<file path="config.mk">
export PLATFORM = asap7
export DESIGN_NAME = gng_out_buf
export DESIGN_NICKNAME = d
export VERILOG_FILES = /design/src/rtl/gng_pkg.sv /design/src/rtl/gng_out_buf_mem.sv /design/src/rtl/gng_out_buf.sv
export SDC_FILE = /design/constraint.sdc
export NUM_CORES = 1
export LEC_CHECK = 0
export BUFFER_PORTS_ARGS = -buffer_cell BUFx4_ASAP7_75t_R
export CAP_MARGIN = 40
export CELL_PAD_IN_SITES_DETAIL_PLACEMENT = 0
export CELL_PAD_IN_SITES_GLOBAL_PLACEMENT = 1
export CORE_MARGIN = 0.5
export CORE_UTILIZATION = 45
export CORNER = TC
export CTS_CLUSTER_SIZE = 28
export DETAILED_ROUTE_END_ITERATION = 10
export PLACE_DENSITY = 0.77
export SLEW_MARGIN = 20
export SYNTH_ARGS = -nofsm -noshare
export SYNTH_HDL_FRONTEND = slang
export SYNTH_SLANG_ARGS = --single-unit
</file>
<file path="constraint.sdc">
# times in ps, capacitances in fF
create_clock -name clk -period 460 [get_ports clk]
set_input_delay 23 -clock clk [delete_from_list [all_inputs] [get_ports clk]]
set_output_delay 23 -clock clk [all_outputs]
set_load 10 [all_outputs]
</file>
<file path="src/rtl/gng_pkg.sv">
// Shared definitions for the Gaussian noise generator datapath.
//   GNG_SAMPLE_W : sample width in bits
//   GNG_FRAC_W   : fractional bits of the s<16,11> sample format
//   gng_sample_t : signed sample type
package gng_pkg;

   localparam int GNG_SAMPLE_W = 16;
   localparam int GNG_FRAC_W   = 11;

   typedef logic signed [GNG_SAMPLE_W-1:0] gng_sample_t;

endpackage

</file>
<file path="src/rtl/gng_out_buf_mem.sv">
// Sample storage for gng_out_buf: DEPTH x GNG_SAMPLE_W simple dual-port array.
// The write is synchronous. The read is combinational, so the output register
// can load the buffer head on the same edge that it is popped.
//   clk   : system clock
//   we    : write enable
//   waddr : write address
//   wdata : write data
//   raddr : read address
//   rdata : read data at raddr (combinational)
module gng_out_buf_mem
   import gng_pkg::*;
#(
   parameter int DEPTH = 16,
   parameter int AW    = $clog2(DEPTH)
) (
   input  logic                    clk,
   input  logic                    we,
   input  logic [AW-1:0]           waddr,
   input  logic [GNG_SAMPLE_W-1:0] wdata,
   input  logic [AW-1:0]           raddr,
   output logic [GNG_SAMPLE_W-1:0] rdata
);

   gng_sample_t mem [DEPTH];

   always_ff @(posedge clk) begin
      if (we) mem[waddr] <= wdata;
   end

   assign rdata = mem[raddr];

endmodule

</file>
<file path="src/rtl/gng_out_buf.sv">
// Output buffer for the Gaussian noise generator. It absorbs interpolator
// samples, which arrive on a bare valid strobe with no backpressure, and
// presents them to the consumer over a valid/ready handshake. Storage is a
// circular buffer followed by a show-ahead output register.
//
// Optional feature macro: GNG_OUT_BUF_STATS_EN adds the drop_cnt port.
//
//   clk         : system clock
//   rstn        : asynchronous active-low reset
//   clear       : synchronous flush (highest priority)
//   valid_in    : input sample strobe
//   data_in     : input sample, s<16,11>
//   valid_out   : output sample valid
//   ready_out   : consumer ready
//   data_out    : output sample, s<16,11>; holds its last value while idle
//   level       : samples held, including the output register
//   almost_full : level >= AFULL_TH
//   overflow    : sticky, set when a sample was dropped
//   drop_cnt    : saturating dropped-sample count (GNG_OUT_BUF_STATS_EN only)
module gng_out_buf
   import gng_pkg::*;
#(
   parameter int DEPTH    = 16,
   parameter int AFULL_TH = 12
) (
   input  logic                    clk,
   input  logic                    rstn,
   input  logic                    clear,
   input  logic                    valid_in,
   input  logic [GNG_SAMPLE_W-1:0] data_in,
   output logic                    valid_out,
   input  logic                    ready_out,
   output logic [GNG_SAMPLE_W-1:0] data_out,
   output logic [$clog2(DEPTH):0]  level,
   output logic                    almost_full,
   output logic                    overflow
`ifdef GNG_OUT_BUF_STATS_EN
   ,
   output logic [15:0]             drop_cnt
`endif
);

   localparam int AW = $clog2(DEPTH);
   localparam int LW = AW + 1;
   localparam logic [LW-1:0] LVL_FULL = LW'(DEPTH);
   localparam logic [LW-1:0] LVL_AF   = LW'(AFULL_TH);

   logic [AW-1:0]           wr_ptr;
   logic [AW-1:0]           rd_ptr;
   logic [LW-1:0]           buf_cnt;
   logic [LW-1:0]           level_nxt;
   logic [GNG_SAMPLE_W-1:0] mem_rdata;

   logic pop;
   logic push;
   logic drop;
   logic at_full;
   logic out_free;
   logic buf_empty;
   logic buf_rd;
   logic buf_wr;
   logic bypass;

   always_comb begin
      pop       = valid_out & ready_out;
      at_full   = (level == LVL_FULL);
      push      = valid_in & ~clear & (~at_full | pop);
      drop      = valid_in & ~clear & at_full & ~pop;
      // The output register takes a new sample whenever it is empty or popped.
      out_free  = ~valid_out | pop;
      buf_empty = (buf_cnt == '0);
      buf_rd    = out_free & ~buf_empty;
      // With nothing queued behind it, a free output register takes the
      // incoming sample directly so an empty buffer has one-edge latency.
      bypass    = out_free & buf_empty & push;
      buf_wr    = push & ~bypass;
      level_nxt = level + LW'(push) - LW'(pop);
   end

   gng_out_buf_mem #(
      .DEPTH (DEPTH),
      .AW    (AW)
   ) u_mem (
      .clk   (clk),
      .we    (buf_wr),
      .waddr (wr_ptr),
      .wdata (data_in),
      .raddr (rd_ptr),
      .rdata (mem_rdata)
   );

   always_ff @(posedge clk or negedge rstn) begin
      if (!rstn) begin
         wr_ptr      <= '0;
         rd_ptr      <= '0;
         buf_cnt     <= '0;
         level       <= '0;
         almost_full <= 1'b0;
         valid_out   <= 1'b0;
         data_out    <= '0;
         overflow    <= 1'b0;
      end else if (clear) begin
         // data_out is left alone: it simply holds while valid_out is low.
         wr_ptr      <= '0;
         rd_ptr      <= '0;
         buf_cnt     <= '0;
         level       <= '0;
         almost_full <= 1'b0;
         valid_out   <= 1'b0;
         overflow    <= 1'b0;
      end else begin
         if (buf_wr) wr_ptr <= wr_ptr + 1'b1;
         if (buf_rd) rd_ptr <= rd_ptr + 1'b1;
         buf_cnt     <= buf_cnt + LW'(buf_wr) - LW'(buf_rd);
         level       <= level_nxt;
         almost_full <= (level_nxt >= LVL_AF);
         if (out_free) begin
            if (buf_rd) begin
               valid_out <= 1'b1;
               data_out  <= mem_rdata;
            end else if (push) begin
               valid_out <= 1'b1;
               data_out  <= data_in;
            end else begin
               valid_out <= 1'b0;
            end
         end
         if (drop) overflow <= 1'b1;
      end
   end

`ifdef GNG_OUT_BUF_STATS_EN
   always_ff @(posedge clk or negedge rstn) begin
      if (!rstn) begin
         drop_cnt <= '0;
      end else if (clear) begin
         drop_cnt <= '0;
      end else if (drop && drop_cnt != 16'hFFFF) begin
         drop_cnt <= drop_cnt + 16'd1;
      end
   end
`endif

endmodule

</file>
## Word level (Yosys, flattened, before mapping)

Memory sizes are Yosys's and may differ from the RTL's.
Cells that the tools add are included.

| word-level totals | value |
|---|---|
| bits of input ports | 21 |
| memories | 1 |
| logic and storage cells | 58 |
| register bits | 37 |
| output and inout bits | 24 |
| bits in writable memories | 256 |

| operators by class | value |
|---|---|
| order comparisons | 1 |
| muxes and demuxes | 17 |
| $add $sub $neg | 6 |
| equal/unequal tests | 1 |
| reduce and logical (&&, ||, !) cells | 7 |
| bitwise logic cells | 17 |

Memories:

| memory | depth | width | rd ports | clocked after memory_dff | write ports | line | RTL |
|---|---|---|---|---|---|---|---|
| u_mem.mem | 16 | 16 | 1 | 0 | 1 | gng_out_buf_mem.sv:24 | `gng_sample_t mem [DEPTH];` |

Operators with widths:

| kind | number |
|---|---|
| $mux 16 | 2 |
| $mux 4 | 4 |
| $add 5x1->5 | 2 |
| $mux 5 | 2 |
| $reduce_bool 2->1 | 5 |
| $sub 5x1->5 | 2 |
| $and 1x1->1 | 9 |
| $mux 1 | 9 |
| $add 4x1->4 const B | 2 |
| $not 1->1 | 6 |
| $eq 5x5->1 const B | 1 |
| $ge 5x4->1 const B | 1 |
| $logic_not 5->1 | 1 |
| $reduce_and 3->1 | 1 |
| $or 1x1->1 | 2 |

## Logic depth before layout (Yosys ltp)

Gate-level depths: netlist of run 1.

| logic depth | value |
|---|---|
| depth in word-level cells | 10 |
| depth in mapped cells | 12 |
| mapped depth without buffers | 11 |

## Modules after synthesis

From an unflattened synthesis of run 1, not the netlist that was laid out.

| second synthesis, totals | value |
|---|---|
| cells, all modules | 1583 |
| area, all modules | 207.153 sq um |

By module, submodules not included:

| module | area each (sq um) | instances | cells an instance | seq. area each (sq um) |
|---|---|---|---|---|
| gng_out_buf_mem | 175.514 | 1 | 1350 | 74.650 |
| gng_out_buf | 31.639 | 1 | 233 | 14.026 |

## Least setup slack after synthesis of run 1

Ideal clock, no wire load.

| timing path | value |
|---|---|
| kind | reg2reg |
| start point | register level[4] |
| end point | register buf_cnt[4] |
| library setup time | 18.8 ps |
| clock period less this slack | 389.1 ps |
| path buffers | 1 |
| stages on the path, launching flop included | 13 |
| setup slack | 70.9 ps |
| data required time | 441.2 ps |
| data arrival time | 370.4 ps |
| cell sequence | DFFASRHQNx1 -> INVx4 -> OA211x2 -> BUFx6f -> AO21x1 -> AO21x1 -> AND2x2 -> FAx1 -> OR4x1 -> INVx1 -> AO21x1 -> XNOR2x2 -> AND2x2 |

| between the ends | value |
|---|---|
| word-level cells in the longest chain between the ends | 10 |

RTL lines:

| element | line | RTL |
|---|---|---|
| start: declaration | gng_out_buf.sv:34 | `output logic [$clog2(DEPTH):0] level,` |
| start signal: assignment | gng_out_buf.sv:115 | `level <= level_nxt;` |
| $eq 5x5->1 (*) | gng_out_buf.sv:66 | `at_full = (level == LVL_FULL);` |
| $not 1->1 (*) | gng_out_buf.sv:67 | `push = valid_in & ~clear & (~at_full \| pop);` |
| $or 1x1->1 (*) | gng_out_buf.sv:67 |  |
| $and 1x1->1 (*) | gng_out_buf.sv:67 |  |
| $and 1x1->1 | gng_out_buf.sv:75 | `bypass = out_free & buf_empty & push;` |
| $not 1->1 | gng_out_buf.sv:76 | `buf_wr = push & ~bypass;` |
| $and 1x1->1 (*) | gng_out_buf.sv:76 |  |
| $add 5x1->5 (*) | gng_out_buf.sv:114 | `buf_cnt <= buf_cnt + LW'(buf_wr) - LW'(buf_rd);` |
| $sub 5x1->5 (*) | gng_out_buf.sv:114 |  |
| $mux 5 (*) | gng_out_buf.sv:102 | `end else if (clear) begin` |
| end signal: assignment | gng_out_buf.sv:114 |  |
| end: declaration | gng_out_buf.sv:50 | `logic [LW-1:0] buf_cnt;` |

Every way passes the cells marked *; elsewhere a longest branch is shown, timed or not.
A chain may end at the register's enable or synchronous reset.

## Worst setup path after layout of run 1

| timing path | value |
|---|---|
| start point | register buf_cnt[1] |
| end point | memory u_mem.mem[0][11] in the netlist's numbering |

| between the ends | value |
|---|---|
| word-level cells in the longest chain between the ends | 7 |

RTL lines:

| element | line | RTL |
|---|---|---|
| $logic_not 5->1 | gng_out_buf.sv:71 | `buf_empty = (buf_cnt == '0);` |
| $and 1x1->1 (2 in series) | gng_out_buf.sv:75 |  |
| $not 1->1 | gng_out_buf.sv:76 |  |
| $and 1x1->1 | gng_out_buf.sv:76 |  |
| $mux 1 | gng_out_buf_mem.sv:27 | `if (we) mem[waddr] <= wdata;` |
| $mux 1 (not written as such) | gng_out_buf_mem.sv:27 |  |
| end: declaration | gng_out_buf_mem.sv:24 |  |

No other way between the ends.

==> results of run 1 <==
==> sequential cells by signal, indices dropped and copies added, names as in the netlist <==
register and cells:
almost_full 1, buf_cnt 5, data_out 16, level 5
overflow 1, rd_ptr 4, u_mem.mem 256, valid_out 1
wr_ptr 4
==> area by class of cell <==
type,count,area [µm²],area share (%)
Clock buffer,63,8.30,3.77
Timing Repair Buffer,144,13.3,6.05
Tie cell,37,1.62,0.736
Inverter,90,3.99,1.82
Multi-Input combinational cell,1021,99.4,45.2
Tap cell,156,4.55,2.07
Sequential cell,293,88.7,40.3
==> logic make-up (layout without fill, tap and decap cells) <==
kind of cell,after synthesis,count (layout),synth area share (%)
buffers and inverters,233,297,7.81
DFF,293,293,43.5
and+or+nand+nor,525,525,23.0
xor gates and xnor gates,13,13,1.02
adders and majority gates,2,2,0.200
AOI/OAI and AO/OA,481,481,24.5
other,1,37,0.0214
==> placed cells by master (no fill, tap or decap), drive strengths merged, types with 37 or more instances in the layout <==
| cell type | count |
|---|---|
| BUF | 207 |
| AO21 | 209 |
| NAND2 | 190 |
| OR3 | 55 |
| DFFHQN | 256 |
| DFFASRHQN | 37 |
| OA21 | 124 |
| OA211 | 70 |
| AND2 | 80 |
| INV | 90 |
| TIEHI | 37 |
| NOR2 | 137 |
==> worst paths after layout <==
path | slack [ps] | depth (start not counted) | from | endpoint
min reg2reg | 52 | 1 | u_mem.mem[11][6] | u_mem.mem[11][6]
min in group clk | 11 | 5 | valid_in | overflow
max reg2reg | 65 | 7 | buf_cnt[1] | u_mem.mem[0][11]
max | 65 | 7 | buf_cnt[1] | u_mem.mem[0][11]
max in group asynchronous | 401 | 4 | rstn | data_out[9]
min | 11 | 4 | rstn | level[1]
==> metrics by stage <==
step | hold slack, ps | util [%] | instances | setup slack (ps)
final | 10.7 | 49.2 | 1804 | 64.9
after global routing | 2.19 | 49.2 | 1804 | 54.6
after CTS | 0.0902 | 49.1 | 1800 | 69.2
after detailed placement | 45.0 | 46.3 | 1681 | 75.2
after global placement | 44.9 | 46.3 | 1680 | 78.8
after floorplan | 1.84 | - | 1584 | 70.9
==> worst min-delay path, cell delays in order <==
cell,delay (ps)
BUFx2,13
BUFx2,16
BUFx4,21
BUFx2,76
==> metal layers <==
layer  global-route usage, %  up-vias
M1                         -     5273
M2                      24.7     7531
M3                      21.2      616
M4                      2.08       97
M5                      2.24        0
M6                         0        0
M7                         0        -
==> power by group <==
group	total (mW)	internal, mW	switching [mW]
registers	1.04	0.946	0.0922
clock network	0.583	0.323	0.261
logic	1.05	0.498	0.549
total	2.67	1.77	0.902
==> what timing repair did <==
item / CTS / global route
hold buffers: 56 / 4
setup buffers: 0 / 0
hold endpoints to repair: 311 / 4
==> results.ini, run 1 <==
[critical_path]
crit_fanout=22
slowest_delay_ps=86
crit_path_frequent_cell=AND5x2
crit_type=flop to flop
cp.required_ps=548
path_delay_family=simple AND/OR/NAND/NOR gates
startpoint_type=flop
worst-path-buf-inv=1
crit_chain=AND5x2 -> AND2x2 -> AOI211x1 -> AND5x2 -> BUFx3 -> NOR2x1 -> AO21x1
end_kind=flop
cpMaxStageDelayCell=DFFASRHQNx1
arrival_ps=483

[synth]
synthTopCellsByArea=DFFHQNx1 37%, AO21x1 9.0%, NAND2x1 8.1%
ys_async_sr_fraction_pct=12.6
ys.flop_type=DFFHQNx1
synth_top_area_cell=DFFHQNx1
synth-warning-count=1
syn_area_per_cell_um2=0.132
seq_area_frac_synth_pct=43.5
yosysMostFrequentCell=DFFHQNx1
synth_cell_type_count=35
syn_inst=1548
yosysTopAreaCellShare_pct=36.6
synth-seq-cells=293
ys_top_cells_by_count=256 x DFFHQNx1, 209 x AO21x1, 190 x NAND2x1, 137 x NOR2x1, 124 x OA21x2
syn_area_um2=204

[timing]
max_slew_margin_pct=40.7
skew_ps=6.55
slew_violations=0
setup_viol=0
finalCritPeriodShare_pct=85.9
timing.setup.tns_ps=0
final.min_clock_period_ps=395
tightest_slew_ps=190
finalHoldViolCount=0
fmax_ghz=2.53
rsz0062_at_grt=no

[drt]
drc=0
ant_nets=0
drt-total-wl_um=4260
via_per_inst=7.49
top_layer=M5
first_pass_iters=4
wl_m2_um=1760
wl_m4_um=317
avgRoutedWirePerCell_um=2.36
vias=13500
routed-wl-m3_um=2090
first_iter_violations=268

[global_route]
grt_pass1_vias=12000
grt_use_total_pct=10.3
grt_pass1_wl_um=6560
grt_max_degree=141
gr-total-overflow=0

[die]
die_x_um=22.3
die_h_um=22.3
rows=78
die-area_um2=497
start_util_pct=45.6
io_pins=45
core_um2=447

[layout]
n_antenna_cell=0
drive_gt1_share_pct=31.4
n_fill_cell=2259
stdcell_area_um2=220
syn2layout_area_growth_pct=7.73
fin_nets=1647

[power_and_ir_drop]
power_mw=2.67
cellPowerDensity_nw_per_um2=12100
p_leak_nw=201
peakVddDrop_mv=5.71

[clocking]
h-tree-depth=2
path_clk_slew_ps=15
postCtsResizedCells=0
clock_sinks=293
clk_latency_ps=97
clockBufferDepth=3
cts_tree=done
cts.root.buffer_cell=BUFx4
cts_buffers=37

[place]
hpwl_um=2530
portBuffers=44
gp_congestion=0.551
placed_area_um2=207

[flow_run]
cap_violations=0

[run_status]
run_status=finished, final reports clean

[min_path]
hp-class=input pin to asynchronous set/reset pin

No activity file was read; power rests on OpenSTA's default activity.
==> inputs of run 2 (changes only) <==
==> constraint.sdc (replaced) <==
# times in ps, capacitances in fF
create_clock -name clk -period 453 [get_ports clk]
set_input_delay 22.65 -clock clk [delete_from_list [all_inputs] [get_ports clk]]
set_output_delay 22.65 -clock clk [all_outputs]
set_load 10 [all_outputs]
==> run 2 against run 1 <==
Worst setup slack worse by 6.5 ps. Maximum frequency grew 0.12%. Hold slack worse by 4.4 ps. Critical path type unchanged. Largest power group is now registers.
==> results.ini, run 2 (synthesized netlist as in run 1, its figures left out) <==
[clocking]
clock_sinks=293
clk_latency_ps=96
cts_buffers=37
ctsHoldBuffers=53
h-tree-depth=2
cts.root.buffer_cell=BUFx4
clockBufferDepth=3
path_clk_slew_ps=16
post-cts-setup-buffers=0
cts_tree=done
postCtsResizedCells=0

[drt]
first_iter_violations=410
avgRoutedWirePerCell_um=2.38
drc=0
routed-wl-m3_um=2080
first_pass_iters=4
vias=13400
ant_nets=0
wl_m2_um=1760
drt-total-wl_um=4270
via_per_inst=7.49
wl_m4_um=348

[critical_path]
crit_type=flop to flop
cp.required_ps=529
worst-path-buf-inv=1
end_kind=flop
crit_chain=AND5x2 -> NOR2x1 -> AO21x1 -> AND2x2 -> FAx1 -> OR4x1 -> INVx1 -> AO21x1 -> XNOR2x2 -> AND2x2
ff2ff_path_depth=10
worst-path-stages=10
path_delay_family=simple AND/OR/NAND/NOR gates
cp-startpoint=buf_cnt[1]
reg2reg_from=buf_cnt[1]
startpoint_type=flop
slowest_delay_ps=86
r2r_end=buf_cnt[4]
timing.critical_path.to=buf_cnt[4]
crit_fanout=8
cpMaxStageDelayCell=DFFASRHQNx1
r2r_setup_slack_ps=58
arrival_ps=471

[timing]
setup_viol=0
rsz0062_at_grt=no
fmax_ghz=2.53
tightest_slew_ps=187
timing.setup.tns_ps=0
skew_ps=6.77
finalCritPeriodShare_pct=87.1
finalHoldViolCount=0
max_slew_margin_pct=41.5
fin_hold_ws_ps=6.35
final.min_clock_period_ps=395
slew_violations=0

[layout]
drive_gt1_share_pct=30.8
syn2layout_area_growth_pct=7.28
fin_nets=1635
n_fill_cell=2250
seq_area_um2=88.7
largest_reg_flops=256
final_common_cell=DFFHQNx1
final_cell_mix=256 x DFFHQNx1, 209 x AO21x1, 190 x NAND2x1, 137 x NOR2x1, 124 x OA21x2
top_regs=u_mem.mem: 256 flops, data_out: 16 flops
top_register=u_mem.mem
multi_input_area_um2=99.4
n_antenna_cell=0

[power_and_ir_drop]
p_leak_nw=199
cellPowerDensity_nw_per_um2=12400
peakVddDrop_mv=4.61

[die]
die-area_um2=497
core_um2=447
die_h_um=22.3
start_util_pct=45.6
die_x_um=22.3
io_pins=45
rows=78

[global_route]
grt_use_total_pct=10.3
grt_max_degree=110
grt_pass1_wl_um=6540
gr-total-overflow=0
grt_pass1_vias=11900

[place]
gp_congestion=0.568
hpwl_um=2430
portBuffers=44

[flow_run]
cap_violations=0

[min_path]
hp-class=input pin to flop
min_from=data_in[1]

[run_status]
run_status=finished, final reports clean

run 2: through the flow:
step / power, mW / std cells / instance area (µm²) / util [%] / setup WS [ps]
after floorplan: 1.98 / 1584 / 206 / - / 63.9
after global placement: 2.11 / 1672 / 206 / 46.1 / 72.1
after detailed placement: 2.11 / 1673 / 206 / 46.2 / 66.0
after CTS: 2.72 / 1789 / 219 / 48.9 / 62.6
after global routing: 2.80 / 1792 / 219 / 49.0 / 49.8
final: 2.71 / 1792 / 219 / 49.0 / 58.4
run 2: cell type report:
cell class	count	area share, %
Clock buffer	61	3.82
Multi-Input combinational cell	1021	45.4
Tap cell	156	2.08
Tie cell	37	0.739
Timing Repair Buffer	132	5.57
Sequential cell	293	40.5
Inverter	90	1.83
Clock inverter	2	0.0533
run 2: power by group:
group	total [mW]	internal (mW)	switching [mW]
Clock	0.602	0.334	0.269
Sequential	1.05	0.960	0.0934
Combinational	1.05	0.496	0.555
run 2: how the worst min path moves through the flow:
stage	endpoint	slack [ps]	cells after the start
3_5_place_dp	almost_full	45	1
5_1_grt	data_out[2]	1	4
6_report	data_out[1]	6	4
3_3_place_gp	almost_full	44	1
2_1_floorplan	almost_full	1	0
4_1_cts	data_out[15]	0.4	4
run 2: metal layers:
| metal | share of wire [%] | vias up | global-route usage (%) |
|---|---|---|---|
| M1 | - | 5249 | - |
| M2 | 41 | 7442 | 25.1 |
| M3 | 49 | 653 | 21.3 |
| M4 | 8.1 | 84 | 2.05 |
| M5 | 1.8 | 0 | 1.75 |
| M6 | 0 | 0 | 0 |
| M7 | 0 | - | 0 |
run 2: worst min-delay path, cell delays in order:
cell and delay, ps:
BUFx2 15, BUFx4 24, OR3x1 15, OA211x2 22
==> inputs of run 3 (changes only) <==
--- a/config.mk
+++ b/config.mk
@@ -10,11 +10,11 @@
 export CELL_PAD_IN_SITES_DETAIL_PLACEMENT = 0
 export CELL_PAD_IN_SITES_GLOBAL_PLACEMENT = 1
 export CORE_MARGIN = 0.5
-export CORE_UTILIZATION = 45
+export CORE_UTILIZATION = 35
 export CORNER = TC
 export CTS_CLUSTER_SIZE = 28
 export DETAILED_ROUTE_END_ITERATION = 10
-export PLACE_DENSITY = 0.77
+export PLACE_DENSITY = 0.63
 export SLEW_MARGIN = 20
 export SYNTH_ARGS = -nofsm -noshare
 export SYNTH_HDL_FRONTEND = slang
==> run 3 against run 2 <==
Routed wire length up 11%. Largest cell class unchanged. Critical endpoint is now u_mem.mem[3][5]. Critical path type unchanged. Sequential power about the same. Worst setup slack better by 1.5 ps. Final cell count down 0.39%. Global-route usage down 1.4 points.
==> results.ini, run 3 (synthesized netlist as in run 1, its figures left out) <==
[critical_path]
startpoint_type=flop
cp-startpoint=buf_cnt[1]
crit_chain=AND5x2 -> AND2x2 -> AOI211x1 -> AND3x1 -> BUFx6f -> NOR2x1 -> AO21x1
end_kind=flop
ff2ff_path_depth=7
arrival_ps=471
crit_fanout=17
reg2reg_from=buf_cnt[1]
cpMaxStageDelayCell=DFFASRHQNx1
slowest_delay_ps=86
path_delay_family=simple AND/OR/NAND/NOR gates
worst-path-stages=7
cp.required_ps=531
crit_type=flop to flop
worst-path-buf-inv=1

[timing]
max_slew_margin_pct=39.1
fmax_ghz=2.54
tightest_slew_ps=195
timing.setup.tns_ps=0
finalCritPeriodShare_pct=86.8
finalHoldViolCount=0
slew_violations=0
skew_ps=8.86
final.min_clock_period_ps=393
rsz0062_at_grt=no
setup_viol=0

[global_route]
grt_max_degree=105
grt_pass1_wl_um=7020
gr-total-overflow=0
grt_use_total_pct=8.89
grt_pass1_vias=11800

[drt]
wl_m4_um=233
drc=0
first_pass_iters=3
drt-total-wl_um=4760
ant_nets=0
wl_m2_um=2110
first_iter_violations=250
avgRoutedWirePerCell_um=2.67
routed-wl-m3_um=2340
via_per_inst=7.59
vias=13500

[clocking]
clk_latency_ps=89
post-cts-setup-buffers=0
cts_buffers=18
path_clk_slew_ps=17
cts.root.buffer_cell=BUFx8
h-tree-depth=1
postCtsResizedCells=0
ctsHoldBuffers=49
clock_sinks=293
cts_tree=done
clockBufferDepth=3

[place]
portBuffers=44
hpwl_um=2730
gp_congestion=0.538

[layout]
final_cell_mix=256 x DFFHQNx1, 209 x AO21x1, 190 x NAND2x1, 137 x NOR2x1, 124 x OA21x2
largest_reg_flops=256
seq_area_um2=88.7
multi_input_area_um2=99.4
n_fill_cell=2720
n_antenna_cell=0
fin_util_pct=37.9
fin_nets=1618
top_regs=u_mem.mem: 256 flops, data_out: 16 flops
syn2layout_area_growth_pct=7.52
final_common_cell=DFFHQNx1
top_register=u_mem.mem
drive_gt1_share_pct=29.6

[min_path]
hold_depth=4
hp-class=input pin to flop
min_from=data_in[12]

[power_and_ir_drop]
cellPowerDensity_nw_per_um2=12600
power_frac_clock_pct=23.3
power_frac_comb_pct=38.5
p_leak_nw=202
p_sw_share_pct=34.0
p_int_mw=1.82
peakVddDrop_mv=4.29
p_seq_share_pct=38.2
switchingPower_mw=0.938

[die]
rows=89
core_um2=579
die_h_um=25.1
die_x_um=25.1
start_util_pct=35.3
die-area_um2=632
io_pins=45

[flow_run]
cap_violations=0

[run_status]
run_status=finished, final reports clean

-- run 3: changes by cell type in the layout (fill, tap and decap cells not counted), sizes merged --
cell  previous run  this run
INV             92        93
BUF            193       163
-- run 3: routing by layer --
metal	up-vias	global-route usage (%)	part of all wire, %
M1	5203	-	-
M2	7799	22.2	44
M3	479	18.5	49
M4	64	1.07	4.9
M5	0	1.31	1.7
M6	0	0	0
M7	-	0	0
-- run 3: stage by stage --
step	total power [mW]	area (µm²)	hold slack [ps]	setup WS (ps)	cells
floorplan	1.98	206	1.49	63.9	1584
global placement	2.13	208	46.7	68.0	1702
detailed placement	2.13	208	47.0	70.6	1703
CTS	2.77	219	0.350	65.5	1784
global route	2.84	219	0.642	48.7	1785
finish	2.76	219	5.48	59.9	1785
-- run 3: power groups by stage --
stage | sequential [mW] | clock, mW | combinational, mW
floorplan | 1.06 | 0 | 0.920
global route | 1.06 | 0.670 | 1.11
finish | 1.05 | 0.642 | 1.06
global placement | 1.08 | 0 | 1.05
detailed placement | 1.08 | 0 | 1.05
CTS | 1.05 | 0.650 | 1.07
-- run 3: worst paths after layout --
check	end	slack, ps
min in group asynchronous	level[1]	8
min reg2reg	u_mem.mem[11][10]	51
max	u_mem.mem[3][5]	60
max reg2reg	u_mem.mem[3][5]	60
min	u_mem.mem[15][12]	5
max in group asynchronous	data_out[7]	398
-- run 3: final cells by class --
cell class,instances,share of cell area (%)
multi-input cells,1021,45.3
inverters,90,1.82
tie cells,37,0.738
flip-flops and latches,293,40.4
clock buffers,29,3.52
repair buffers,134,5.70
well taps,178,2.37
clock inverters,3,0.126
-- run 3: worst min-delay path: cells and delay by family --
kind | cells | cell delay [ps]
buffers and inverters | 3 | 60
AO/OA/AOI/OAI | 1 | 24
